==> config.mk <==
export PLATFORM = ihp-sg13g2
export DESIGN_NAME = instr_fetch_unit
export DESIGN_NICKNAME = d
export VERILOG_FILES = /design/src/rtl/instr_fetch_unit.sv
export SDC_FILE = /design/constraint.sdc
export NUM_CORES = 1
export LEC_CHECK = 0
export BUFFER_PORTS_ARGS = -buffer_cell sg13g2_buf_1
export CAP_MARGIN = 0
export CORE_MARGIN = 25
export CORE_UTILIZATION = 34
export CTS_BUF_LIST = sg13g2_buf_16
export DETAILED_ROUTE_END_ITERATION = 8
export GPL_TIMING_DRIVEN = 0
export PLACE_DENSITY = 0.55
export SLEW_MARGIN = 15
export SYNTH_ARGS = -nofsm -noshare
export SYNTH_HDL_FRONTEND = slang
export SYNTH_SLANG_ARGS = --single-unit
==> constraint.sdc <==
create_clock -name clk -period 3.1 [get_ports clk]
set_input_delay 0.31 -clock clk [delete_from_list [all_inputs] [get_ports clk]]
set_output_delay 0.31 -clock clk [all_outputs]
set_load 0.01 [all_outputs]
==> src/rtl/instr_fetch_unit.sv <==
// ---------------------------------------------------------------------------
// instr_fetch_unit
//
// Owns the program counter and feeds instruction words to the single-cycle
// Controller. Fetches one word from instruction memory over a req/ack
// handshake, holds it for execution until the datapath reports exec_done,
// then applies the Controller's next-PC selection and fetches again.
//
// Ports
//   clk        : system clock, rising edge
//   rst_n      : asynchronous reset, active-low
//   mem_req    : instruction memory read request (high only in FETCH)
//   mem_addr   : fetch address, always equal to PC
//   mem_ack    : memory accepted request, mem_rdata valid this cycle
//   mem_rdata  : fetched instruction word
//   inst       : latched instruction
//   OP, func   : inst[31:26] and inst[5:0] for the Controller
//   inst_valid : inst/OP/func valid for execution (ISSUE state)
//   exec_done  : datapath finished; PC_s/rs_data sampled this cycle
//   PC_s       : next-PC select (00 seq, 01 JR, 10 branch, 11 jump)
//   rs_data    : jump-register target
//   PC         : current program counter
//   PC_plus4   : PC + 4 (link value)
//   fetch_err  : sticky fault flag (fetch timeout or misaligned target)
// ---------------------------------------------------------------------------
module instr_fetch_unit #(
    parameter logic [31:0] RESET_PC = 32'h0000_0000,
    parameter int          TIMEOUT  = 16
) (
    input  logic        clk,
    input  logic        rst_n,
    output logic        mem_req,
    output logic [31:0] mem_addr,
    input  logic        mem_ack,
    input  logic [31:0] mem_rdata,
    output logic [31:0] inst,
    output logic [5:0]  OP,
    output logic [5:0]  func,
    output logic        inst_valid,
    input  logic        exec_done,
    input  logic [1:0]  PC_s,
    input  logic [31:0] rs_data,
    output logic [31:0] PC,
    output logic [31:0] PC_plus4,
    output logic        fetch_err
);

    localparam int              CW      = $clog2(TIMEOUT + 1);
    localparam logic [CW-1:0]   TO_LAST = CW'(TIMEOUT - 1);

    // ST_RESET is the state held while rst_n is low; it guarantees mem_req is
    // dropped the instant reset asserts, and moves to FETCH on the first clock
    // edge after reset is released.
    typedef enum logic [1:0] {
        ST_RESET,
        ST_FETCH,
        ST_ISSUE,
        ST_ERR
    } state_t;

    state_t         state_reg, state_next;
    logic [31:0]    pc_reg, pc_next;
    logic [31:0]    inst_reg, inst_next;
    logic           err_reg, err_next;
    logic [CW-1:0]  cnt_reg, cnt_next;

    logic [31:0]    pc_plus4_w;
    logic [31:0]    br_off;
    logic [31:0]    target_pc;

    // Next-PC candidates. An x/z select falls through to sequential flow.
    always_comb begin
        pc_plus4_w = pc_reg + 32'd4;
        br_off     = {{14{inst_reg[15]}}, inst_reg[15:0], 2'b00};
        target_pc  = pc_plus4_w;
        case (PC_s)
            2'b01:   target_pc = rs_data;
            2'b10:   target_pc = pc_plus4_w + br_off;
            2'b11:   target_pc = {pc_plus4_w[31:28], inst_reg[25:0], 2'b00};
            default: target_pc = pc_plus4_w;
        endcase
    end

    always_ff @(posedge clk or negedge rst_n) begin
        if (!rst_n) begin
            state_reg <= ST_RESET;
            pc_reg    <= RESET_PC;
            inst_reg  <= 32'h0;
            err_reg   <= 1'b0;
            cnt_reg   <= '0;
        end else begin
            state_reg <= state_next;
            pc_reg    <= pc_next;
            inst_reg  <= inst_next;
            err_reg   <= err_next;
            cnt_reg   <= cnt_next;
        end
    end

    always_comb begin
        state_next = state_reg;
        pc_next    = pc_reg;
        inst_next  = inst_reg;
        err_next   = err_reg;
        cnt_next   = cnt_reg;
        case (state_reg)
            ST_RESET: begin
                cnt_next   = '0;
                state_next = ST_FETCH;
            end
            ST_FETCH: begin
                if (mem_ack) begin
                    inst_next  = mem_rdata;
                    cnt_next   = '0;
                    state_next = ST_ISSUE;
                end else if (cnt_reg == TO_LAST) begin
                    // TIMEOUT request cycles elapsed with no acknowledge.
                    err_next   = 1'b1;
                    state_next = ST_ERR;
                end else begin
                    cnt_next = cnt_reg + CW'(1);
                end
            end
            ST_ISSUE: begin
                if (exec_done) begin
                    if (target_pc[1:0] != 2'b00) begin
                        // Misaligned target (only JR can produce one): keep PC.
                        err_next   = 1'b1;
                        state_next = ST_ERR;
                    end else begin
                        pc_next    = target_pc;
                        state_next = ST_FETCH;
                    end
                end
            end
            default: begin
                state_next = ST_ERR;
            end
        endcase
    end

    assign mem_req    = (state_reg == ST_FETCH);
    assign inst_valid = (state_reg == ST_ISSUE);
    assign mem_addr   = pc_reg;
    assign inst       = inst_reg;
    assign OP         = inst_reg[31:26];
    assign func       = inst_reg[5:0];
    assign PC         = pc_reg;
    assign PC_plus4   = pc_plus4_w;
    assign fetch_err  = err_reg;

endmodule

Yosys cells after proc, flatten, opt, wreduce, memory -nomap -nowiden
Index checks and enable logic that the tools add are counted.
Widths: inputs -> output; s select.
Storage, ports and cells
  register bits after elaboration: 72
Operators by class
  add/subtract/negate cells: 3
  bitwise operators: 1
  equal/unequal tests: 12
  muxes and demuxes: 14
  reductions and logical operators: 9
Operator list (count)
  $pmux 32 s3: 1
  $add 32x3->32 const B: 1
  $add 32x32->32: 1
  $mux 5: 2
  $pmux 5 s2: 1
  $mux 2: 4
  $eq 2x2->1 const B: 3
  $ne 2x1->1 const B: 3
  $pmux 2 s3: 1
  $reduce_and 2->1: 3
  $reduce_bool 2->1: 3
  $add 5x1->5 const B: 1
  $eq 5x4->1 const B: 1
  $reduce_and 5->1: 1
  $eq 2x1->1 const B: 2
  $mux 1: 4
  $ne 3x1->1 const B: 1
  $ne 3x3->1 const B: 1
  $reduce_and 3->1: 1
  $logic_not 2->1: 1
  $ne 2x2->1 const B: 1
  $pmux 1 s2: 1
  $not 1->1: 1

Depth between registers and ports, before layout
Gate-level depths: netlist (run 1).
  depth in word-level cells: 7
  depth in mapped cells: 17

Worst setup path after synthesis (run 1)
No wires, ideal clock.
  path kind: register to register
  from: reg pc_reg[5], in the netlist PC[5]
  to: reg pc_reg[31], in the netlist PC[31]
  library setup time: 0.138 ns
  arrival: 2.320 ns
  path slack: 0.642 ns
  stages on the path, launching flop included: 16
  data required time: 2.962 ns
  clock period less this slack: 2.458 ns
  buffers on the path: 4
  cells stage by stage: dfrbpq_1 buf_16 nand4_1 buf_2 buf_1 nor3_1 mux2_1 a221oi_1 o21ai_1 or3_1 o21ai_1 buf_8 nand4_1 nand2b_1 mux2_1 a221oi_1
Between the ends
  longest elaborated chain between the ends: 3
Ends and longest elaborated chain
  start: declaration: line 62  | logic [31:0] pc_reg, pc_next;
  start signal: assignment: line 93  | pc_reg <= pc_next;
  $add 32x3->32 *: line 73  | pc_plus4_w = pc_reg + 32'd4;
  $add 32x32->32: line 78  | 2'b10: target_pc = pc_plus4_w + br_off;
  $pmux 32 s3 *: line 76  | case (PC_s)
Every way passes the cells marked *; elsewhere a longest branch is shown, timed or not.
A chain may end at the register's enable or synchronous reset.

Worst setup path after layout (run 1)
  from: reg pc_reg[6], in the netlist PC[6]
  to: reg pc_reg[24], in the netlist PC[24]
Same word-level chain as after synthesis.

==> out/results.tsv, run 1 <==
stage	metric	value	unit
clock_tree	cts_sinks	72	
clock_tree	holdBufCountCts	0	
placement	pre_cts_ws	-0.3124	ns
global_routing	grt-ovfl-total	0	
timing	clock.fmax	0.3418	GHz
drt	wl	40.70	mm
synthesis	synth_seq_cells	72	
die	core	34500	sq um
timing	slew_headroom	0.8103	
die	nWellTaps	0	
placement	place_hpwl	33.45	mm
hold_path	hold_class	input port to flop	
power_and_ir_drop	power.density	395.4	nW/um^2
synthesis	ys_seq_area_frac	0.2974	
global_routing	grt_pass1_vias	7413	
clock_tree	cts_max_level	4	
worst_setup_path	path_max_fanout	8	
synthesis	synth_common_cells	115 x buf_1, 96 x o21ai_1, 79 x nand2_1	
drt	drt-wirelength-per-cell	33.56	um
timing	worst_slack	0.1743	ns
synthesis	synth_cell_type_count	35	
synthesis	synth_nets	979	
flow_run	maxCapViolCount	0	
worst_setup_path	cp-start-kind	flop	
die	die_w	236.8	um
die	die_height	236.8	um
worst_setup_path	path_class	flop to flop	
clock_tree	clock_path_buffers	2	
global_routing	antenna_found_initial	0	
clock_tree	insertion_delay	0.23	ns
hold_path	min-delay-start	mem_rdata[22]	
global_routing	grt_pass1_wl	57.92	mm
clock_tree	cts_made_buffers	17	
synthesis	yosysTopAreaCell	dfrbpq_1	
worst_setup_path	crit_arrival	3.02	ns
timing	fin_skew	0.01483	ns
finish	fin_util	0.4277	
outcome	violations	fanout limit	
drt	dr.pass1.iters	4	
timing	slew_viol_final	0	
synthesis	ys.flop_type	dfrbpq_1	
synthesis	synth_area_leaders	dfrbpq_1 30%, mux2_1 9.0%, o21ai_1 7.3%	
synthesis	synthCells	909	
clock_tree	cts_root_buffer	buf_16	
synthesis	post-synth-top-area-fraction	0.2974	
worst_setup_path	crit_end	PC[24]	
placement	io_buffer_count	210	
placement	place_congestion	0.5488	
finish	area_delta_synth_final	24.38	%
worst_setup_path	reg2reg_depth	19	
timing	fin_tns_setup	0	ns
timing	worstMarginPinSlew	0.4757	ns
die	start_util	0.3438	
finish	nets	1277	
timing	fanout_violations	1	
die	dieArea	56060	sq um
timing	hold_violations	0	
worst_setup_path	reg2reg_slack	0.17	ns
power_and_ir_drop	ir_drop	4.827	mV
timing	setup_viol	0	
drt	initialDrtViolationCount	499	
global_routing	grt_max_degree	17	
drt	ant_nets	0	
drt	vias_per_cell	6.148	
power_and_ir_drop	p_leak	1293	nW
die	io-pin-count	213	
timing	timing.hold.ws	0.2695	ns
worst_setup_path	required	3.20	ns
worst_setup_path	regToRegEndpoint	PC[24]	
synthesis	synth_most_common_cell	buf_1	
drt	drc	0	
finish	drive_above_1_share	0.04122	
timing	timing.final.crit_share	0.9438	
timing	period_needed	2.926	ns
synthesis	avgSynthCellArea	13.05	sq um
synthesis	yosys_warnings	1	
finish	diodes	0	
outcome	outcome	finished, violations left	
synthesis	synth_area	11860	sq um
clock_tree	clkSlewWorstSetupHoldPaths	0.03	ns
worst_setup_path	r2r-start	PC[6]	
drt	vias	7458	
clock_tree	cts_tree	done	
worst_setup_path	cp-startpoint	PC[6]	
global_routing	grtUsageTotal	0.09529	
timing	grt_setup_unrepaired	false	
worst_setup_path	crit_path_end_kind	flop	
die	row_count	49	
-- worst min-delay path by stage --
stage,depth (start not counted),end,slack (ns)
after global routing,2,inst[22],0.20
after CTS,2,inst[24],0.22
after detailed placement,2,cnt_reg[2],0.28
after global placement,2,cnt_reg[2],0.28
after floorplan,2,cnt_reg[2],0.26
final,2,inst[22],0.27
-- cell type report --
type	count	area, sq um
plain buffers	131	1105
fillers	2252	19740
clock inverters	8	43.55
flip-flops and latches	72	3527
clock buffers	17	771.1
multi-input cells	646	6940
repair buffers	279	2034
inverters	60	332.0
-- critical path, stage by stage, from the launching register on --
cell	delay [ns]
dfrbpq_1	0.21
buf_8	0.09
buf_1	0.17
nand2_1	0.09
buf_2	0.10
buf_1	0.18
nor4_2	0.19
buf_2	0.19
nand2_1	0.11
xnor2_1	0.20
inv_1	0.15
nand2_1	0.07
or3_1	0.14
o21ai_1	0.16
buf_8	0.12
buf_2	0.13
nand4_1	0.16
a21oi_2	0.11
mux2_1	0.17
o21ai_1	0.05
-- per-layer routing --
metal	vias to the layer above	GRT usage	routed length, um
Metal1	3758	-	-
Metal2	3455	0.2182	19430
Metal3	245	0.1603	18930
Metal4	0	0.009404	2339
Metal5	-	0	0
-- cell families after synthesis --
family                 count (synthesis)  synth area share
AND/OR/NAND/NOR                      312            0.2356
AO/OA/AOI/OAI                        225            0.1923
buffers and inverters                191            0.1212
flip-flops                            72            0.2974
multiplexers                          60           0.09348
XOR/XNOR                              49           0.05997
-- stage by stage --
step / instances / instance area, sq um / total power [mW]
after floorplan: 909 / 11860 / 3.711
after global placement: 1119 / 13380 / 4.593
after detailed placement: 1178 / 13810 / 4.663
after CTS: 1209 / 14720 / 5.863
after global routing: 1213 / 14750 / 6.224
final: 1213 / 14750 / 5.834
-- timing repair --
| item | CTS | global route |
|---|---|---|
| setup endpoints to repair | 13 | 11 |
| setup buffers | 6 | 4 |
| resized for setup | 5 | 3 |
| pin swaps | 5 | 3 |
| cloned | 0 | 0 |
-- power breakdown --
part	total [mW]	internal [mW]	switching [mW]
clock	1.16	0.798	0.364
sequential	1.99	1.76	0.229
combinational	2.68	1.13	1.55
total	5.83	3.68	2.15
-- cell usage in the layout, fill, tap and decap left out, types with 2 or more instances in the layout --
master / Yosys / layout
buf_16: 1 / 18
inv_1: 59 / 67
a21oi_2: 2 / 2
nor4_2: 4 / 8
nand2b_1: 15 / 15
and4_1: 5 / 5
nor2b_1: 13 / 13
buf_1: 115 / 389
dfrbpq_1: 72 / 72
buf_8: 5 / 5
a21o_1: 20 / 20
nand4_1: 14 / 14
and2_1: 19 / 19
a21oi_1: 48 / 48
nand2_1: 79 / 79
nor4_1: 10 / 6
nor2_1: 63 / 63
xor2_1: 10 / 10
a22oi_1: 45 / 45
and3_1: 12 / 12
buf_2: 7 / 12
mux2_1: 59 / 59
or4_1: 2 / 2
nor3_1: 28 / 28
buf_4: 3 / 3
or3_1: 7 / 7
nand3b_1: 5 / 5
xnor2_1: 39 / 39
or2_1: 12 / 12
a221oi_1: 14 / 14
nand3_1: 23 / 23
o21ai_1: 96 / 96
Note: power is estimated with default switching activity, not from simulation.
==> run 2, diff against run 1 <==
- CTS_BUF_LIST: sg13g2_buf_16 -> not set
==> run 2 against run 1 <==
The run still ends with fanout limit unresolved. Global-route usage barely moved. Largest cell class unchanged. Non-clock buffer count rose by 1. Final cell count barely moved. Fmax fell by 0.32%. Count of clock-buffer cells in the layout did not move. Register-to-register slack barely moved.
==> out/results.tsv, run 2 (synthesis results as in run 1) <==
stage	metric	value	unit	change
timing	fanout_violations	1		unchanged
global_routing	grtUsageTotal	0.09503		was 0.09529
timing	slew_viol_final	0		unchanged
finish	area_delta_synth_final	24.26	%	was 24.38%
die	core	34500	sq um	unchanged
power_and_ir_drop	ir_drop	5.904	mV	was 4.827 mV
worst_setup_path	r2r-start	PC[5]		was PC[6]
finish	fin_util	0.4273		was 0.4277
power_and_ir_drop	p_leak	1292	nW	was 1293 nW
timing	timing.final.crit_share	0.9468		was 0.9438
timing	setup_viol	0		unchanged
hold_path	hold_class	input port to flop		unchanged
outcome	violations	fanout limit		unchanged
clock_tree	holdBufCountCts	0		unchanged
global_routing	grt_pass1_wl	57.87	mm	was 57.92 mm
drt	wl_metal4	2.544	mm	was 2.339 mm
die	die_w	236.8	um	unchanged
clock_tree	insertion_delay	0.31	ns	was 0.23 ns
drt	drt-wirelength-per-cell	33.47	um	was 33.56 um
power_and_ir_drop	clock_power_share	0.197		was 0.199
clock_tree	cts_made_buffers	17		unchanged
power_and_ir_drop	internal-power	3.668	mW	was 3.685 mW
drt	drc	0		unchanged
worst_setup_path	path_class	flop to flop		unchanged
drt	ant_nets	0		unchanged
worst_setup_path	cp-startpoint	PC[5]		was PC[6]
power_and_ir_drop	power.density	394.6	nW/um^2	was 395.4 nW/um^2
outcome	outcome	finished, violations left		unchanged
global_routing	antenna_found_initial	0		unchanged
finish	final_common_cell	buf_1		unchanged
placement	dp.cells	1178		unchanged
worst_setup_path	required	3.28	ns	was 3.20 ns
drt	initialDrtViolationCount	528		was 499
clock_tree	cts_sinks	72		unchanged
global_routing	grt-ovfl-total	0		unchanged
die	row_count	49		unchanged
drt	vias_per_cell	6.158		was 6.148
finish	layout_common_cells	390 x buf_1, 96 x o21ai_1, 79 x nand2_1		was 389 x buf_1, 96 x o21ai_1, 79 x nand2_1
clock_tree	cts_max_level	4		unchanged
worst_setup_path	crit_arrival	3.11	ns	was 3.02 ns
global_routing	grt_max_degree	17		unchanged
placement	place_hpwl	33.45	mm	unchanged
timing	worstMarginPinSlew	0.4698	ns	was 0.4757 ns
global_routing	grt_pass1_vias	7424		was 7413
finish	drive_above_1_share	0.04119		was 0.04122
worst_setup_path	crit_path_end_kind	flop		unchanged
drt	dr.pass1.iters	7		was 4
die	dieArea	56060	sq um	unchanged
placement	place_congestion	0.5488		unchanged
timing	period_needed	2.935	ns	was 2.926 ns
timing	hold_violations	0		unchanged
die	die_height	236.8	um	unchanged
worst_setup_path	reg2reg_slack	0.16	ns	was 0.17 ns
die	start_util	0.3438		unchanged
drt	wl_metal2	19.20	mm	was 19.43 mm
worst_setup_path	path_max_fanout	8		unchanged
worst_setup_path	crit_end	PC[24]		unchanged
drt	vias	7476		was 7458
power_and_ir_drop	power_frac_seq	0.341		about the same
timing	clock.fmax	0.3407	GHz	was 0.3418 GHz
clock_tree	clkSlewWorstSetupHoldPaths	0.03	ns	about the same
finish	postLayoutCellArea	14740	sq um	was 14750 sq um
timing	fin_skew	0.01647	ns	was 0.01483 ns
clock_tree	cts_tree	done		unchanged
power_and_ir_drop	p_sw	2.147	mW	about the same
worst_setup_path	reg2reg_depth	20		was 19
placement	place_area	13810	sq um	unchanged
power_and_ir_drop	swShare	0.3691		was 0.3681
finish	final_cells	1214		was 1213
worst_setup_path	regToRegEndpoint	PC[24]		unchanged
worst_setup_path	cp-start-kind	flop		unchanged
timing	slew_headroom	0.8126		was 0.8103
drt	metal3_length	18.86	mm	was 18.93 mm
drt	wl	40.64	mm	was 40.70 mm
clock_tree	cts_root_buffer	buf_8		was buf_16
clock_tree	clock_path_buffers	2		unchanged
die	nWellTaps	0		unchanged
die	io-pin-count	213		unchanged
drt	top_layer_used	Metal5		was Metal4
finish	diodes	0		unchanged
placement	io_buffer_count	210		unchanged
power_and_ir_drop	power_frac_comb	0.461		was 0.460
finish	nets	1278		was 1277
flow_run	maxCapViolCount	0		unchanged
finish	fillers	2258		was 2252
==> run 2: timing repair <==
| action | 4_1_cts | 5_1_grt |
|---|---|---|
| gates resized for setup | 5 | 3 |
| setup buffers | 6 | 5 |
| endpoints found under the setup margin | 12 | 11 |
| pin swaps | 5 | 3 |
| endpoints found under the hold margin | 0 | 0 |
==> run 2: worst min path at each step <==
stage | startpoint | slack (ns) | end | depth (start not counted)
after global placement | cnt_reg[2] | 0.28 | cnt_reg[2] | 2
after floorplan | cnt_reg[2] | 0.26 | cnt_reg[2] | 2
after global routing | mem_rdata[22] | 0.13 | inst[22] | 2
after CTS | mem_rdata[24] | 0.16 | inst[24] | 2
final | mem_rdata[23] | 0.19 | inst[23] | 2
after detailed placement | cnt_reg[2] | 0.28 | cnt_reg[2] | 2
==> run 2: layout make-up <==
type	instances	area (sq um)	area share
clock inverter	8	43.55	0.002955
timing repair buffer	280	2041	0.1385
clock buffer	17	749.3	0.05084
multi-input combinational	646	6940	0.4709
buffer	131	1105	0.07497
inverter	60	332.0	0.02253
sequential	72	3527	0.2393
==> run 2: worst max-delay path: stages (launching register included) <==
cell	delay [ns]
dfrbpq_1	0.23
buf_16	0.10
buf_2	0.12
nand4_1	0.13
buf_2	0.13
buf_1	0.11
buf_2	0.15
nor4_2	0.21
buf_1	0.13
o21ai_1	0.06
a221oi_1	0.13
buf_2	0.13
o21ai_1	0.10
or3_1	0.17
o21ai_1	0.16
buf_8	0.12
buf_2	0.13
nand4_1	0.16
a21oi_2	0.11
mux2_1	0.17
o21ai_1	0.05
==> run 2: through the flow <==
step	TNS [ns]	hold WS (ns)	power [mW]	worst slack, ns
finish	0	0.1876	5.816	0.1649
global route	-0.0004201	0.1331	6.208	-0.0004201
CTS	0	0.1565	5.845	0.01979
detailed placement	-1.963	0.2801	4.663	-0.3124
global placement	0	0.2797	4.593	0.05897
floorplan	0	0.2635	3.711	0.6422
==> run 2: power by group through the flow <==
stage	logic, mW	clock network, mW	registers [mW]
3_5_place_dp	2.66	0	2.00
6_report	2.68	1.15	1.98
2_1_floorplan	1.71	0	2.00
5_1_grt	2.97	1.20	2.04
4_1_cts	2.69	1.17	1.99
3_3_place_gp	2.59	0	2.00
==> run 2: metal layers <==
layer / GRT usage / vias up
Metal1: - / 3764
Metal2: 0.2165 / 3467
Metal3: 0.1599 / 239
Metal4: 0.01034 / 6
Metal5: 0 / -
==> run 3, diff against run 2 <==
- CORE_UTILIZATION: 34 -> 55
- PLACE_DENSITY: 0.55 -> 0.83
==> run 3 against run 2 <==
The flow still finishes with violations (fanout limit). Wire length decreased by 9.5%. Die area decreased by 31%. Sequential share of layout area decreased by 0.17 points. Clock power about the same. Global-route usage increased by 2.8 points. Core utilization increased by 28 points. Critical endpoint is now PC[31]. Largest power group unchanged.
==> out/results.tsv, run 3 (synthesis results as in run 1) <==
stage	metric	value	unit	change
global_routing	grtUsageTotal	0.1235		was 0.09503
drt	initialDrtViolationCount	570		was 528
power_and_ir_drop	power_frac_seq	0.340		was 0.341
finish	diodes	0		unchanged
placement	dp.cells	1178		unchanged
die	io-pin-count	213		unchanged
timing	clock.fmax	0.3340	GHz	was 0.3407 GHz
die	die_w	196.9	um	was 236.8 um
timing	fanout_violations	1		unchanged
worst_setup_path	path_class	flop to flop		unchanged
worst_setup_path	cp-start-kind	flop		unchanged
finish	drive_above_1_share	0.04657		was 0.04119
clock_tree	cts_root_buffer	buf_8		unchanged
worst_setup_path	crit_buf_inv	10		was 9
power_and_ir_drop	power_frac_comb	0.465		was 0.461
timing	slew_viol_final	0		unchanged
timing	fin_skew	0.01016	ns	was 0.01647 ns
finish	area_delta_synth_final	25.24	%	was 24.26%
die	start_util	0.5640		was 0.3438
finish	multi_input_comb_area	6949	sq um	was 6940 sq um
die	core	21030	sq um	was 34500 sq um
hold_path	hold_class	input port to flop		unchanged
drt	wl_metal2	16.69	mm	was 19.20 mm
timing	timing.final.crit_share	0.9657		was 0.9468
timing	fin_tns_setup	0	ns	unchanged
die	dieArea	38750	sq um	was 56060 sq um
clock_tree	cts_sinks	72		unchanged
clock_tree	clkSlewWorstSetupHoldPaths	0.03	ns	about the same
worst_setup_path	cp_top_family	buffers and inverters		unchanged
finish	nets	1288		was 1278
clock_tree	cts_made_buffers	17		unchanged
worst_setup_path	slowest_stage	nor4_2		was dfrbpq_1
clock_tree	clock_path_buffers	2		unchanged
power_and_ir_drop	internal-power	3.679	mW	was 3.668 mW
placement	place_hpwl	29.16	mm	was 33.45 mm
global_routing	grt_max_degree	17		unchanged
global_routing	grt-ovfl-total	0		unchanged
power_and_ir_drop	swShare	0.3674		was 0.3691
worst_setup_path	required	3.24	ns	was 3.28 ns
placement	io_buffer_count	210		unchanged
worst_setup_path	critPathMaxStageDelay	0.24	ns	was 0.23 ns
worst_setup_path	crit_arrival	3.13	ns	was 3.11 ns
die	die_height	196.9	um	was 236.8 um
timing	hold_violations	0		unchanged
worst_setup_path	path_cells	buf_8 -> buf_2 -> nand2_1 -> buf_2 -> buf_2 -> nor4_2 -> buf_4 -> buf_1 -> nand2_1 -> xnor2_1 -> inv_2 -> nand2_1 -> or3_1 -> o21ai_1 -> buf_1 -> buf_8 -> buf_2 -> nand4_1 -> nand2b_1 -> mux2_1 -> a221oi_1		was buf_16 -> buf_2 -> nand4_1 -> buf_2 -> buf_1 -> buf_2 -> nor4_2 -> buf_1 -> o21ai_1 -> a221oi_1 -> buf_2 -> o21ai_1 -> or3_1 -> o21ai_1 -> buf_8 -> buf_2 -> nand4_1 -> a21oi_2 -> mux2_1 -> o21ai_1
power_and_ir_drop	p_sw	2.137	mW	was 2.147 mW
drt	dr.pass1.iters	6		was 7
power_and_ir_drop	clock_power_share	0.195		was 0.197
flow_run	maxCapViolCount	0		unchanged
placement	place_congestion	0.5840		was 0.5488
worst_setup_path	path_max_fanout	8		unchanged
power_and_ir_drop	p_leak	477.5	nW	was 1292 nW
drt	metal3_length	16.83	mm	was 18.86 mm
die	nWellTaps	0		unchanged
worst_setup_path	crit_path_end_kind	flop		unchanged
outcome	violations	fanout limit		unchanged
finish	fillers	1047		was 2258
drt	vias_per_cell	6.325		was 6.158
global_routing	grt_pass1_wl	54.27	mm	was 57.87 mm
clock_tree	holdBufCountCts	0		unchanged
finish	final_cells	1224		was 1214
drt	drc	0		unchanged
timing	slew_headroom	0.8353		was 0.8126
timing	worstMarginPinSlew	0.4129	ns	was 0.4698 ns
timing	setup_viol	0		unchanged
global_routing	antenna_found_initial	0		unchanged
outcome	outcome	finished, violations left		unchanged
power_and_ir_drop	ir_drop	10.02	mV	was 5.904 mV
clock_tree	insertion_delay	0.30	ns	was 0.31 ns
drt	ant_nets	0		unchanged
clock_tree	cts_tree	done		unchanged
drt	vias	7742		was 7476
clock_tree	cts_max_level	4		unchanged
finish	layout_common_cells	397 x buf_1, 96 x o21ai_1, 79 x nand2_1		was 390 x buf_1, 96 x o21ai_1, 79 x nand2_1
timing	period_needed	2.994	ns	was 2.935 ns
finish	ff_latch_area	3529	sq um	was 3527 sq um
drt	drt-wirelength-per-cell	30.05	um	was 33.47 um
drt	wl	36.79	mm	was 40.64 mm
die	row_count	38		was 49
worst_setup_path	cp_common_cell	buf_2		unchanged
drt	wl_metal4	3.106	mm	was 2.544 mm
finish	final_common_cell	buf_1		unchanged
global_routing	grt_pass1_vias	7482		was 7424
power_and_ir_drop	power.density	391.6	nW/um^2	was 394.6 nW/um^2
worst_setup_path	reg2reg_slack	0.11	ns	was 0.16 ns
## run 3: changes by cell type in the layout (fill, tap and decap cells not counted), moves of 2 or more
cell,before,now
buf_1,390,397
buf_4,3,5
nor3_1,28,26
nor3_2,0,2
## run 3: power by group through the flow
stage	Clock, mW	Sequential [mW]	Combinational, mW
2_1_floorplan	0	2.00	1.71
3_3_place_gp	0	1.98	2.51
3_5_place_dp	0	1.99	2.61
4_1_cts	1.14	1.98	2.66
5_1_grt	1.18	2.02	2.94
6_report	1.14	1.98	2.70
## run 3: cell type report
cell class	instances	share of cell area
Clock inverter	8	0.002931
Sequential cell	72	0.2376
Clock buffer	17	0.05045
Timing Repair Buffer	290	0.1443
Inverter	60	0.02247
Buffer	131	0.07451
Multi-Input combinational cell	646	0.4678
## run 3: worst register-to-register path: stages, from the launching register on
cell      delay, ns
dfrbpq_1       0.20
buf_8          0.08
buf_2          0.12
nand2_1        0.07
buf_2          0.10
buf_2          0.14
nor4_2         0.24
buf_4          0.18
buf_1          0.10
nand2_1        0.09
xnor2_1        0.14
inv_2          0.08
nand2_1        0.07
or3_1          0.16
o21ai_1        0.16
buf_1          0.13
buf_8          0.08
buf_2          0.12
nand4_1        0.14
nand2b_1       0.08
mux2_1         0.17
a221oi_1       0.20
## run 3: final timing paths
check | from | cells after the start | end
worst min-delay path | mem_rdata[30] | 2 | inst[30]
worst max register to register | PC[6] | 21 | PC[31]
max in group asynchronous | rst_n | 5 | inst[27]
worst max-delay path | PC[6] | 21 | PC[31]
min in group asynchronous | rst_n | 3 | state_reg[1]
worst min register to register | cnt_reg[2] | 2 | cnt_reg[2]
## run 3: per-layer routing
layer   part of all wire  vias up  GRT usage
Metal1                 -     3777          -
Metal2              0.45     3477     0.2911
Metal3              0.46      468     0.2035
Metal4             0.084       20   0.009680
Metal5            0.0043        -          0
## run 3: repair_timing
item                       in CTS  in global routing
setup buffers                  14                  9
setup endpoints to repair       8                 13
pin swaps                       4                  7
cloned                          0                  0
resized for setup               7                 12
## run 3: metrics by stage
step           power [mW]  utilization  setup WS [ns]  hold slack (ns)  area (sq um)
2_1_floorplan       3.711            -         0.6422           0.2635         11860
3_3_place_gp        4.493       0.6365         0.1312           0.2762         13380
3_5_place_dp        4.601       0.6569        -0.2126           0.2804         13810
4_1_cts             5.779       0.7016        0.01840           0.1819         14750
5_1_grt             6.151       0.7064       -0.01172           0.1256         14850
6_report            5.817       0.7064         0.1063           0.1945         14850
